<file path="src/rtl/tree_sum_accumulator.sv">
// Windowed accumulator behind the tree adder: sums up to WINDOW samples and tracks
// their maximum, then holds total/max/count on a valid/ready port until it is taken.
module tree_sum_accumulator #(
  parameter int SUM_W  = 10,
  parameter int WINDOW = 4,
  parameter int ACC_W  = 12,
  parameter int CNT_W  = 3
) (
  input  logic             clk,
  input  logic             rst,
  input  logic             in_valid,
  output logic             in_ready,
  input  logic [SUM_W-1:0] in_sum,
  input  logic             flush,
  output logic             out_valid,
  input  logic             out_ready,
  output logic [ACC_W-1:0] out_total,
  output logic [SUM_W-1:0] out_max,
  output logic [CNT_W-1:0] out_count
);

  typedef enum logic {ACCUM, HOLD} state_t;

  state_t           state, state_nx;
  logic [ACC_W-1:0] acc, acc_nx;
  logic [CNT_W-1:0] cnt, cnt_nx;
  logic [SUM_W-1:0] max_r, max_nx;
  logic             accept, close;

  // Ready is pure state decode so out_ready never reaches the upstream handshake.
  assign in_ready = (state == ACCUM);

  always_comb begin
    accept = in_valid && in_ready;
    acc_nx = acc;
    cnt_nx = cnt;
    max_nx = max_r;
    if (accept) begin
      acc_nx = acc + ACC_W'(in_sum);
      cnt_nx = cnt + CNT_W'(1);
      if (in_sum > max_r) max_nx = in_sum;
    end
    // A flush only closes a window that would be non-empty after this cycle.
    close = in_ready && ((accept && cnt == CNT_W'(WINDOW - 1)) ||
                         (flush && (cnt != '0 || accept)));
    state_nx = state;
    case (state)
      ACCUM:   if (close)     state_nx = HOLD;
      HOLD:    if (out_ready) state_nx = ACCUM;
      default:                state_nx = ACCUM;
    endcase
  end

  always_ff @(posedge clk or posedge rst) begin
    if (rst) state <= ACCUM;
    else     state <= state_nx;
  end

  always_ff @(posedge clk or posedge rst) begin
    if (rst) begin
      acc       <= '0;
      cnt       <= '0;
      max_r     <= '0;
      out_valid <= 1'b0;
      out_total <= '0;
      out_max   <= '0;
      out_count <= '0;
    end else begin
      if (close) begin
        // Post-update values, so a sample accepted alongside flush is included.
        out_total <= acc_nx;
        out_max   <= max_nx;
        out_count <= cnt_nx;
        out_valid <= 1'b1;
        acc       <= '0;
        cnt       <= '0;
        max_r     <= '0;
      end else begin
        acc   <= acc_nx;
        cnt   <= cnt_nx;
        max_r <= max_nx;
        if (state == HOLD && out_ready) out_valid <= 1'b0;
      end
    end
  end

endmodule

</file>
<file path="config.mk">
export PLATFORM = ihp-sg13g2
export DESIGN_NAME = tree_sum_accumulator
export DESIGN_NICKNAME = d
export VERILOG_FILES = /design/src/rtl/tree_sum_accumulator.sv
export SDC_FILE = /design/constraint.sdc
export NUM_CORES = 1
export LEC_CHECK = 0
export BUFFER_PORTS_ARGS = -buffer_cell sg13g2_buf_1
export CORE_AREA = 20 20 135 138
export CTS_CLUSTER_DIAMETER = 80
export DETAILED_ROUTE_END_ITERATION = 6
export DIE_AREA = 0 0 155 158
export HOLD_SLACK_MARGIN = 0.02
export SLEW_MARGIN = 20
export SYNTH_ARGS = -nofsm -noshare
export SYNTH_HDL_FRONTEND = slang
export SYNTH_SLANG_ARGS = --single-unit
</file>
<file path="constraint.sdc">
create_clock -name clk -period 1.6 [get_ports clk]
set_clock_uncertainty 0.1 [all_clocks]
set_input_delay 0 -clock clk [delete_from_list [all_inputs] [get_ports clk]]
set_output_delay 0 -clock clk [all_outputs]
set_load 0.005 [all_outputs]
</file>
# Word level (Yosys, flattened, before mapping)
# Index checks and enable logic that the tools add are counted.
[totals]
register_bits = 52
input_bits = 15
output_inout_bits = 27
elab_cells = 34
[classes]
addsub = 2
magnitude_cmp = 1
n_eq_ne = 1
n_mux = 12
bitwise_logic = 1
reduce_logical = 9
[ops]
columns = ["cell", "n"]
rows = [
  ["$mux W10", 3],
  ["$mux W12", 2],
  ["$add A12 B10 Y12", 1],
  ["$gt A10 B10 Y1", 1],
  ["$mux W3", 2],
  ["$logic_and A1 B1 Y1", 5],
  ["$mux W1", 4],
  ["$add A3 B1 Y3 const B", 1],
  ["$eq A3 B2 Y1 const B", 1],
  ["$reduce_bool A3 Y1", 1],
  ["$logic_or A1 B1 Y1", 2],
  ["$pmux W1 S2", 1],
  ["$reduce_bool A2 Y1", 1],
  ["$not A1 Y1", 1],
]

# Longest topological paths before layout
# Gate-level depths: netlist (run 1).
[depth]
ltp_word = 8
ltp_mapped = 9
depth_no_buf = 7

# Worst setup path before layout (run 1)
# OpenSTA, ideal clock, no wires.
[synth_timing]
path_type = "register to register"
from = "reg acc[0]"
to = "reg out_total[6]"
arrival_ns = 1.192
path_slack_ns = 0.180
stages_incl_launch_ff = 9
path_buffers = 1
path_cell_list = "dfrbpq_1 a21oi_1 a221oi_1 or3_1 buf_2 o21ai_1 mux2_1 xnor2_1 o21ai_1"
[synth_between]
elab_chain_len = 2
[synth_rtl]
columns = ["item", "line", "rtl"]
rows = [
  ["from (decl)", "25", "logic [ACC_W-1:0] acc, acc_nx;"],
  ["from (signal assigned)", "79", "acc <= acc_nx;"],
  ["$add A12 B10 Y12", "39", "acc_nx = acc + ACC_W'(in_sum);"],
  ["$mux W12", "38", "if (accept) begin"],
  ["to (signal assigned)", "71", "out_total <= acc_nx;"],
  ["to (decl)", "17", "output logic [ACC_W-1:0] out_total,"],
]
# No other way between the ends.
# A chain may end at the register's enable or synchronous reset.

# Worst setup path in the final report (run 1)
[layout_timing]
from = "in in_sum[7]"
to = "reg out_max[0]"
[layout_between]
elab_chain_len = 3
[layout_rtl]
columns = ["item", "line", "rtl"]
rows = [
  ["from (decl)", "13", "input logic [SUM_W-1:0] in_sum,"],
  ["$gt A10 B10 Y1", "41", "if (in_sum > max_r) max_nx = in_sum;"],
  ["$mux W10", "41", ""],
  ["$mux W10", "38", ""],
  ["to (signal assigned)", "72", "out_max <= max_nx;"],
  ["to (decl)", "18", "output logic [SUM_W-1:0] out_max,"],
]
# No other way between the ends.

==> metrics.md, run 1 <==
| Metric | Value |
|---|---|
| Drt first-iter violations | around 100 |
| Post-synth top area cell | dfrbpq_1 |
| Cell variety after synth | 31 |
| Final Slew Violations | 0 |
| Rows | 30 |
| Initial antenna violation count | 0 |
| Routed WL per cell | approximately 24 um |
| Syn-to-layout area delta | 12.5% |
| Antenna Cells | 0 |
| Status | finished, final reports clean |
| Die Y | 158 um |
| Share of layout cells above drive strength 1 | 0.0690 |
| Total CTS buffers | 9 |
| Root Driver | buf_4 |
| Xor/xnor share of the synthesized area | 0.0679 |
| GPL Wtd Cong | ~0.49 |
| Nets | 433 |
| Core area | 13000 um^2 |
| Final WS setup | 0.0495 ns |
| Non-Filler Instances | 420 |
| Largest family of logic cells by synthesized area | simple AND/OR/NAND/NOR gates |
| WHS Endpoint | acc[0] |
| Worst EP arrival | 1.58 ns |
| HPWL after DPL | ~8000 um |
| Class of the worst hold path | in2reg |
| GRT Util Overall | 0.0588 |
| Mapped Area | 5560 um^2 |
| Yosys warning total | 1 |
| Reg clk slew, reported paths | ~0.05 ns |
| RSZ-0062 raised after global routing | yes |
| R2R cell count | 9 |
| Hold depth | 4 |
| P_leak | 449 nW |
| Routed vias/inst | 6.15 |
| Worst r2r src | max_r[8] |
| RR Endpoint | out_max[0] |
| Vias in the first global route | 2579 |
| Pre-Repair DR Iteration Count | 4 |
| Clock tree buffer depth | 2 |
| IO Port Bufs | about 40 |
| Seq/Total Area, Yosys | 0.459 |
| Commonest non-fill, non-tap cells in the layout | buf_1, dfrbpq_1, nor2_1 |
| Die X-Extent | ~160 um |
| Worst Tran Pin Value | approximately 0.24 ns |
| Hold path start | in_sum[0] |
| Post-Route WL | 10300 um |
| Compound-Gate Fraction of Synth Area | 0.124 |
| Max-Cap Viols | 0 |
| Top cell type's share of synthesized area | 0.459 |
| GRT overflow | 0 |
| Fin Setup TNS | 0 ns |
| Hold_ws | 0.0423 ns |
| WS Path Type | in2reg |
| Die area | approximately 24000 um^2 |
| Critical Path Sink Type | register |
| Reg2reg setup slack | about 0.1 ns |
| Simple-gate share of the synthesized area | 0.208 |
| Max IR drop VDD | 0.00712 V |
| Pre-CTS setup slack | roughly 0.042 ns |
| Post-Syn Instances | 339 |
| Critical-path maximum fanout | 5 |
| Drc violations | 0 |
| Syn_nets | 354 |
| First-pass GRT wire length | roughly 16000 um |
| Syn Area/Cell | ~16 um^2 |
| Initial Util | 0.427 |
| Dpl cells | 398 |
| Startpoint types | input pin |
| CTS H-Tree Depth | 3 |
| Largest net degree at the start of global routing | 9 |
| FF+latch count, synth | 52 |
| Leading cell type in the layout, fill and taps excluded | buf_1 |
| Multiplexer area fraction after synthesis | 0.0784 |
| Total I/O pin count | 42 |
| Critical Path RT | about 1.6 ns |
| Tap cells | 0 |
| Final setup viols | 0 |
| CTS Sinks | between 50 and 60 |
| Filler Cells Inserted | 771 |
| Final Hold Fails | 0 |
| Max-fanout violation count | 0 |
| Peak Freq | 645 MHz |
| Total power | 4.90 mW |
| Vias post-DR | roughly 2600 |
| Antenna-violating nets left | 0 |
| Cell Pwr Density | 784 nW/um^2 |
| Final Cycle Share | 0.969 |
| Relative slew slack | 0.902 |
| Post-route minimum period | 1.55 ns |
| CTS tree | built |
| Worst-Skew Late Latency | 0.25 ns |
| Ranking of synthesized cells by area | dfrbpq_1, mux2_1, o21ai_1, nor2_1, xnor2_1 |
final cells by class:
cell class	instances	area [um^2]	share of cell area
clock buffers	9	131	0.0209
flip-flops and latches	52	2550	0.408
clock inverters	4	21.8	0.00348
repair buffers	88	744	0.119
multi-input cells	249	2710	0.433
inverters	18	99.8	0.0160
worst max-delay path by stage:
| stage | start | to | slack, ns | depth (start not counted) |
|---|---|---|---|---|
| finish | in_sum[7] | out_max[0] | 0.05 | 11 |
| global route | in_sum[7] | out_max[1] | -0.05 | 11 |
| CTS | acc[0] | acc[8] | 0.03 | 7 |
| detailed placement | acc[0] | out_total[11] | 0.04 | 7 |
| global placement | acc[0] | out_total[6] | 0.09 | 7 |
| floorplan | acc[0] | out_total[6] | 0.18 | 8 |
power breakdown:
| part | switching, mW | total [mW] | internal [mW] |
|---|---|---|---|
| Combinational | 0.872 | 1.68 | 0.811 |
| Clock | 0.295 | 0.510 | 0.215 |
| Sequential | 0.242 | 2.71 | 2.47 |
logic make-up (layout without fill, tap and decap cells):
group / Yosys count / count (layout)
AO/OA/AOI/OAI: 67 / 67
buffers and inverters: 38 / 119
XOR/XNOR: 26 / 26
multiplexers: 24 / 24
flip-flops: 52 / 52
AND/OR/NAND/NOR: 132 / 132
worst max-delay path, cell delays in order:
cell	delay [ns]
dlygate4sd3_1	0.34
buf_1	0.12
inv_2	0.05
a221oi_1	0.16
buf_2	0.14
and4_1	0.16
nor2_1	0.05
a22oi_1	0.11
buf_4	0.15
mux2_1	0.18
mux2_1	0.12
registers in the layout, summed over array words and instances, names as in the netlist:
| name | count |
|---|---|
| acc | 12 |
| max_r | 10 |
| out_count | 3 |
| out_valid | 1 |
| out_total | 12 |
| cnt | 3 |
| out_max | 10 |
| state | 1 |
metal layers:
metal	up-vias	routed length, um	GRT usage
Metal5	-	0	0
Metal4	0	163	0
Metal3	35	4610	0.0962
Metal2	1179	5510	0.145
Metal1	1368	-	-
cells in the mapped netlist:
| cell type | count |
|---|---|
| a21oi_1 | 17 |
| inv_2 | 1 |
| buf_8 | 5 |
| o21ai_1 | 32 |
| nand2b_1 | 9 |
| or2_1 | 2 |
| buf_1 | 11 |
| nor2b_1 | 4 |
| and2_1 | 12 |
| and4_1 | 5 |
| buf_4 | 3 |
| nor3_2 | 1 |
| nor4_2 | 1 |
| buf_2 | 1 |
| xor2_1 | 9 |
| nand2_2 | 1 |
| a21o_1 | 4 |
| inv_1 | 17 |
| or4_1 | 1 |
| or3_1 | 3 |
| nor2_1 | 36 |
| dfrbpq_1 | 52 |
| nor4_1 | 6 |
| a221oi_1 | 11 |
| xnor2_1 | 17 |
| mux2_1 | 24 |
| and3_1 | 1 |
| a22oi_1 | 3 |
| nor3_1 | 8 |
| nand3_1 | 12 |
| nand2_1 | 30 |
per-stage QoR:
step	utilization	cell area (um^2)
finish	0.480	6250
floorplan	-	5560
global placement	0.454	5900
CTS	0.475	6190
global route	0.480	6250
detailed placement	0.454	5900
timing repair:
item | CTS | global route
setup endpoints to repair | 0 | 28
hold endpoints to repair | 10 | 0
setup buffers | 0 | 2
gates resized for setup | 0 | 9
hold buffers | 8 | 0
No activity file was read; power rests on OpenSTA's default activity.
==> run 2, diff against run 1 <==
--- a/config.mk
+++ b/config.mk
@@ -11,6 +11,7 @@
 export DETAILED_ROUTE_END_ITERATION = 6
 export DIE_AREA = 0 0 155 158
 export HOLD_SLACK_MARGIN = 0.02
+export RECOVER_POWER = 50
 export SLEW_MARGIN = 20
 export SYNTH_ARGS = -nofsm -noshare
 export SYNTH_HDL_FRONTEND = slang
==> metrics.md, run 2 (synthesis results as in run 1) <==
| Metric | Value |
|---|---|
| Hold_ws | 0.0424 ns (was 0.0423 ns) |
| Crit path launch | in_sum[7] (unchanged) |
| Cell Pwr Density | 786 nW/um^2 (was 784 nW/um^2) |
| Initial antenna violation count | 0 (unchanged) |
| Vias post-DR | 2576 (was 2582) |
| Root Driver | buf_4 (unchanged) |
| Largest net degree at the start of global routing | 9 (unchanged) |
| Critical Path RT | 1.63 ns (about the same) |
| CTS tree | built (unchanged) |
| Routed vias/inst | 6.13 (was 6.15) |
| Leading cell type in the layout, fill and taps excluded | buf_1 (unchanged) |
| Critical-path maximum fanout | 5 (unchanged) |
| Util after Layout | 0.479 (was 0.480) |
| Die area | 24500 um^2 (unchanged) |
| DR WL Metal3 | 4580 um (was 4610 um) |
| Critical Path Sink Type | register (unchanged) |
| Slowest CP cell | dlygate4sd3_1 (unchanged) |
| Routed WL per cell | 24.5 um (about the same) |
| Final setup viols | 0 (unchanged) |
| Max-fanout violation count | 0 (unchanged) |
| Nets | 433 (unchanged) |
| Pre-Repair DR Iteration Count | 4 (unchanged) |
| RR Endpoint | out_max[0] (unchanged) |
| Class of the worst hold path | in2reg (unchanged) |
| Worst r2r src | max_r[8] (unchanged) |
| Commonest non-fill, non-tap cells in the layout | buf_1, dfrbpq_1, nor2_1 (unchanged) |
| Post-Route WL | 10300 um (about the same) |
| IO Port Bufs | 41 (unchanged) |
| Die Y | 158 um (unchanged) |
| Peak Freq | 646 MHz (was 645 MHz) |
| Total I/O pin count | 42 (unchanged) |
| Final Cycle Share | 0.968 (was 0.969) |
| Filler Cells Inserted | 773 (was 771) |
| GRT overflow | 0 (unchanged) |
| WS Path Type | in2reg (unchanged) |
| P_leak | 450 nW (was 449 nW) |
| Rows | 30 (unchanged) |
| Tap cells | 0 (unchanged) |
| CTS Sinks | 52 (unchanged) |
| Worst EP arrival | 1.58 ns (about the same) |
| Worst-Skew Late Latency | 0.25 ns (about the same) |
| GRT Util Overall | 0.0588 (unchanged) |
| Relative slew slack | 0.902 (about the same) |
| Startpoint types | input pin (unchanged) |
| Vias in the first global route | 2579 (unchanged) |
| Status | finished, final reports clean (unchanged) |
| Detail Route Metal4 WL | 247 um (was 163 um) |
| Clock tree buffer depth | 2 (unchanged) |
| Post-route minimum period | 1.55 ns (about the same) |
| Drc violations | 0 (unchanged) |
| Antenna-violating nets left | 0 (unchanged) |
| R2R cell count | 9 (unchanged) |
| GPL Wtd Cong | 0.491 (unchanged) |
| Antenna Cells | 0 (unchanged) |
| Drt first-iter violations | 102 (was 101) |
| CTS H-Tree Depth | 3 (unchanged) |
| Core area | 13000 um^2 (unchanged) |
| Max IR drop VDD | 0.00712 V (about the same) |
| Multi-input gate area | 2710 um^2 (unchanged) |
| Reg clk slew, reported paths | 0.05 ns (about the same) |
| Max stage delay on crit path | 0.34 ns (about the same) |
| Total CTS buffers | 9 (unchanged) |
| Register area | 2550 um^2 (unchanged) |
| Worst path most repeated cell | mux2_1 (unchanged) |
| Worst Tran Pin Value | 0.245 ns (about the same) |
| Share of layout cells above drive strength 1 | 0.0643 (was 0.0690) |
| Largest registers | acc (12), out_total (12) (unchanged) |
| Initial Util | 0.427 (unchanged) |
| Metal2 wire length | 5450 um (was 5510 um) |
| HPWL after DPL | 7940 um (unchanged) |
| Die X-Extent | 155 um (unchanged) |
| Cells along the critical path | dlygate4sd3_1 -> buf_1 -> inv_2 -> a221oi_1 -> buf_2 -> and4_1 -> nor2_1 -> a22oi_1 -> buf_4 -> mux2_1 -> mux2_1 (unchanged) |
| Syn-to-layout area delta | 12.2% (was 12.5%) |
| Final Hold Fails | 0 (unchanged) |
| Reg2reg setup slack | 0.10 ns (about the same) |
| Final Slew Violations | 0 (unchanged) |
| RSZ-0062 raised after global routing | yes (unchanged) |
| First-pass GRT wire length | 15900 um (unchanged) |
| Total power | 4.90 mW (about the same) |
| Worst setup endpoint | out_max[0] (unchanged) |
| Max-Cap Viols | 0 (unchanged) |
==> run 2: how the worst min path moves through the flow <==
stage                          end  cells past startpoint  startpoint  slack, ns
after floorplan              state                      1   out_ready      -0.03
after global placement       state                      2   out_ready       0.05
after detailed placement     state                      2   out_ready       0.07
after CTS                 max_r[0]                      3   in_sum[0]       0.03
after global routing      max_r[0]                      3   in_sum[0]       0.03
final                       acc[0]                      4   in_sum[0]       0.04
==> run 2: what timing repair did <==
item,CTS,global route
endpoints found under the hold margin,10,0
endpoints found under the setup margin,0,28
hold buffers,8,0
setup buffers,0,2
resized for setup,0,9
==> run 2: layout make-up <==
| cell class | count | area share |
|---|---|---|
| Clock buffer | 9 | 0.0210 |
| Clock inverter | 4 | 0.00349 |
| Inverter | 18 | 0.0160 |
| Multi-Input combinational cell | 249 | 0.434 |
| Sequential cell | 52 | 0.409 |
| Timing Repair Buffer | 88 | 0.117 |
==> run 2: through the flow <==
step / cell area [um^2] / cells / setup slack, ns / TNS, ns
after floorplan: 5560 / 339 / 0.180 / 0
after global placement: 5900 / 398 / 0.0858 / 0
after detailed placement: 5900 / 398 / 0.0422 / 0
after CTS: 6190 / 419 / 0.0328 / 0
after global routing: 6230 / 420 / -0.0503 / -0.417
final: 6230 / 420 / 0.0517 / 0
==> run 2: worst max-delay path, delay by kind of cell <==
family / cells / cell delay [ns]
simple gates: 2 / 0.21
mux: 2 / 0.30
compound gates: 2 / 0.27
buf+inv: 5 / 0.80
==> run 2: report_power, final <==
group,internal [mW],switching [mW],total [mW]
Clock,0.215,0.295,0.510
Sequential,2.47,0.242,2.71
Combinational,0.809,0.871,1.68
Total,3.49,1.41,4.90
==> run 2: metal layers <==
layer	track usage	part of all wire	vias up
Metal5	0	0	-
Metal2	0.145	0.53	1170
Metal4	0	0.024	0
Metal3	0.0962	0.45	39
Metal1	-	-	1367
==> run 3, diff against run 2 <==
--- a/config.mk
+++ b/config.mk
@@ -5,12 +5,15 @@
 export SDC_FILE = /design/constraint.sdc
 export NUM_CORES = 1
 export LEC_CHECK = 0
-export BUFFER_PORTS_ARGS = -buffer_cell sg13g2_buf_1
-export CORE_AREA = 20 20 135 138
+export CELL_PAD_IN_SITES_DETAIL_PLACEMENT = 1
+export CELL_PAD_IN_SITES_GLOBAL_PLACEMENT = 2
+export CORE_AREA = 20 20 137 140
 export CTS_CLUSTER_DIAMETER = 80
 export DETAILED_ROUTE_END_ITERATION = 6
-export DIE_AREA = 0 0 155 158
+export DIE_AREA = 0 0 157 160
+export DONT_BUFFER_PORTS = 1
 export HOLD_SLACK_MARGIN = 0.02
+export PLACE_DENSITY_LB_ADDON = 0.1
 export RECOVER_POWER = 50
 export SLEW_MARGIN = 20
 export SYNTH_ARGS = -nofsm -noshare
==> metrics.md, run 3 (synthesis results as in run 1) <==
| Metric | Value |
|---|---|
| Tap cells | 0 (unchanged) |
| Relative slew slack | 0.873 (was 0.902) |
| Class of the worst hold path | in2reg (unchanged) |
| Cells along the critical path | xor2_1 -> a221oi_1 -> buf_2 -> a221oi_1 -> a221oi_1 -> a22oi_1 -> buf_2 -> mux2_1 -> mux2_1 (was dlygate4sd3_1 -> buf_1 -> inv_2 -> a221oi_1 -> buf_2 -> and4_1 -> nor2_1 -> a22oi_1 -> buf_4 -> mux2_1 -> mux2_1) |
| Routed vias/inst | 6.52 (was 6.13) |
| Total I/O pin count | 42 (unchanged) |
| Post-CTS Setup Bufs | 0 (unchanged) |
| Final WS setup | 0.0783 ns (was 0.0517 ns) |
| Detail Route Metal4 WL | 100 um (was 247 um) |
| Worst EP arrival | 1.55 ns (was 1.58 ns) |
| First-pass GRT wire length | 18900 um (was 15900 um) |
| Drt first-iter violations | 135 (was 102) |
| Status | finished, final reports clean (unchanged) |
| Root Driver | buf_4 (unchanged) |
| Final Cycle Share | 0.951 (was 0.968) |
| CTS H-Tree Depth | 3 (unchanged) |
| GRT overflow | 0 (unchanged) |
| WS Path Type | reg2reg (was in2reg) |
| Nets | 398 (was 433) |
| DR WL Metal3 | 5400 um (was 4580 um) |
| Worst path most repeated cell | a221oi_1 (was mux2_1) |
| Antenna-violating nets left | 0 (unchanged) |
| Max-fanout violation count | 0 (unchanged) |
| Drc violations | 0 (unchanged) |
| Reg clk slew, reported paths | 0.05 ns (about the same) |
| Clock tree buffer depth | 2 (unchanged) |
| Total CTS buffers | 9 (unchanged) |
| CTS Sinks | 52 (unchanged) |
| P_leak | 470 nW (was 450 nW) |
| Slowest CP cell | dfrbpq_2 (was dlygate4sd3_1) |
| Largest registers | acc (12), out_total (12) (unchanged) |
| Leading cell type in the layout, fill and taps excluded | dfrbpq_1 (was buf_1) |
| Initial antenna violation count | 0 (unchanged) |
| Final Slew Violations | 0 (unchanged) |
| Core area | 13700 um^2 (was 13000 um^2) |
| IO Port Bufs | 0 (was 41) |
| Non-Filler Instances | 385 (was 420) |
| Vias post-DR | 2509 (was 2576) |
| GRT Util Overall | 0.0681 (was 0.0588) |
| Worst-Skew Late Latency | 0.25 ns (about the same) |
| Dpl cells | 358 (was 398) |
| Post-Route WL | 12100 um (was 10300 um) |
| Cell Pwr Density | 806 nW/um^2 (was 786 nW/um^2) |
| Final setup viols | 0 (unchanged) |
| CTS tree | built (unchanged) |
| Routed WL per cell | 31.3 um (was 24.5 um) |
| Syn-to-layout area delta | 9.34% (was 12.2%) |
| Filler Cells Inserted | 948 (was 773) |
| Rows | 31 (was 30) |
| Max-Cap Viols | 0 (unchanged) |
| RSZ-0062 raised after global routing | yes (unchanged) |
| HPWL after DPL | 9000 um (was 7940 um) |
| Antenna Cells | 0 (unchanged) |
| Vias in the first global route | 2710 (was 2579) |
| Max IR drop VDD | 0.00834 V (was 0.00712 V) |
| Max stage delay on crit path | 0.20 ns (was 0.34 ns) |
| Metal2 wire length | 6550 um (was 5450 um) |
| Initial Util | 0.406 (was 0.427) |
| Die area | 25100 um^2 (was 24500 um^2) |
| Worst Tran Pin Value | 0.318 ns (was 0.245 ns) |
| Largest net degree at the start of global routing | 12 (was 9) |
| Die X-Extent | 157 um (was 155 um) |
| Startpoint types | register (was input pin) |
| Total power | 4.90 mW (about the same) |
| Critical Path RT | 1.63 ns (about the same) |
| Pre-Repair DR Iteration Count | 4 (unchanged) |
| Share of layout cells above drive strength 1 | 0.0909 (was 0.0643) |
| GPL Wtd Cong | 0.485 (was 0.491) |
| Pre-CTS setup slack | 0.0421 ns (was 0.0422 ns) |
| Commonest non-fill, non-tap cells in the layout | dfrbpq_1, nor2_1, o21ai_1 (was buf_1, dfrbpq_1, nor2_1) |
| Post-route minimum period | 1.52 ns (was 1.55 ns) |
| Peak Freq | 657 MHz (was 646 MHz) |
| Final Hold Fails | 0 (unchanged) |
| Die Y | 160 um (was 158 um) |
| Critical-path maximum fanout | 4 (was 5) |
| Critical Path Sink Type | register (unchanged) |
## run 3: cell count changes in the layout (fill, tap and decap cells not counted), moves of 2 or more
cell / previous run / this run
buf_8: 0 / 2
dfrbpq_1: 52 / 48
dfrbpq_2: 0 / 4
dlygate4sd3_1: 8 / 13
buf_2: 6 / 8
buf_1: 73 / 28
## run 3: worst max-delay path, delay by kind of cell (launching register included)
family | cells | cell delay [ns]
AO/OA/AOI/OAI | 4 | 0.45
multiplexers | 2 | 0.30
buffers and inverters | 2 | 0.25
flip-flops | 1 | 0.20
XOR/XNOR | 1 | 0.10
## run 3: layout make-up
type | count | area [um^2] | share of cell area
multi-input combinational | 249 | 2700 | 0.445
sequential | 52 | 2550 | 0.421
timing repair buffer | 53 | 564 | 0.0929
clock buffer | 9 | 131 | 0.0215
inverter | 18 | 99.8 | 0.0164
clock inverter | 4 | 21.8 | 0.00358
## run 3: per-stage QoR
step           hold WS (ns)  setup TNS, ns  instance area (um^2)   util
2_1_floorplan       -0.0262              0                  5560      -
3_3_place_gp        -0.0214              0                  5650  0.413
3_5_place_dp        -0.0221              0                  5650  0.413
4_1_cts              0.0276              0                  6030  0.441
5_1_grt              0.0536        -0.0766                  6070  0.444
6_report             0.0309              0                  6070  0.444
## run 3: path summary, 6_finish.rpt
kind                       slack [ns]          from           end  cells after the start
setup / recovery                 0.08      max_r[8]    out_max[2]                      9
hold / removal                   0.03     in_sum[7]        acc[7]                      4
setup reg to reg                 0.08      max_r[8]    out_max[2]                      9
hold reg to reg                  0.20  out_count[2]  out_count[2]                      2
max in group asynchronous        0.54           rst      max_r[7]                      4
min in group asynchronous        0.33           rst    out_max[1]                      2
## run 3: where the power goes
group          internal (mW)  switching (mW)  total [mW]
Sequential              2.47           0.287        2.76
Combinational          0.781           0.837        1.62
Clock                  0.215           0.303       0.518
Total                   3.47            1.43        4.90
## run 3: repair_timing
action | 4_1_cts | 5_1_grt
endpoints found under the setup margin | 0 | 25
endpoints found under the hold margin | 42 | 0
hold buffers | 14 | 0
resized for setup | 0 | 14
## run 3: metal layers
metal   share of wire  vias up  global-route usage
Metal4         0.0083        0                   0
Metal3           0.45       22               0.108
Metal2           0.54     1185               0.171
Metal1              -     1302                   -
Metal5              0        -                   0
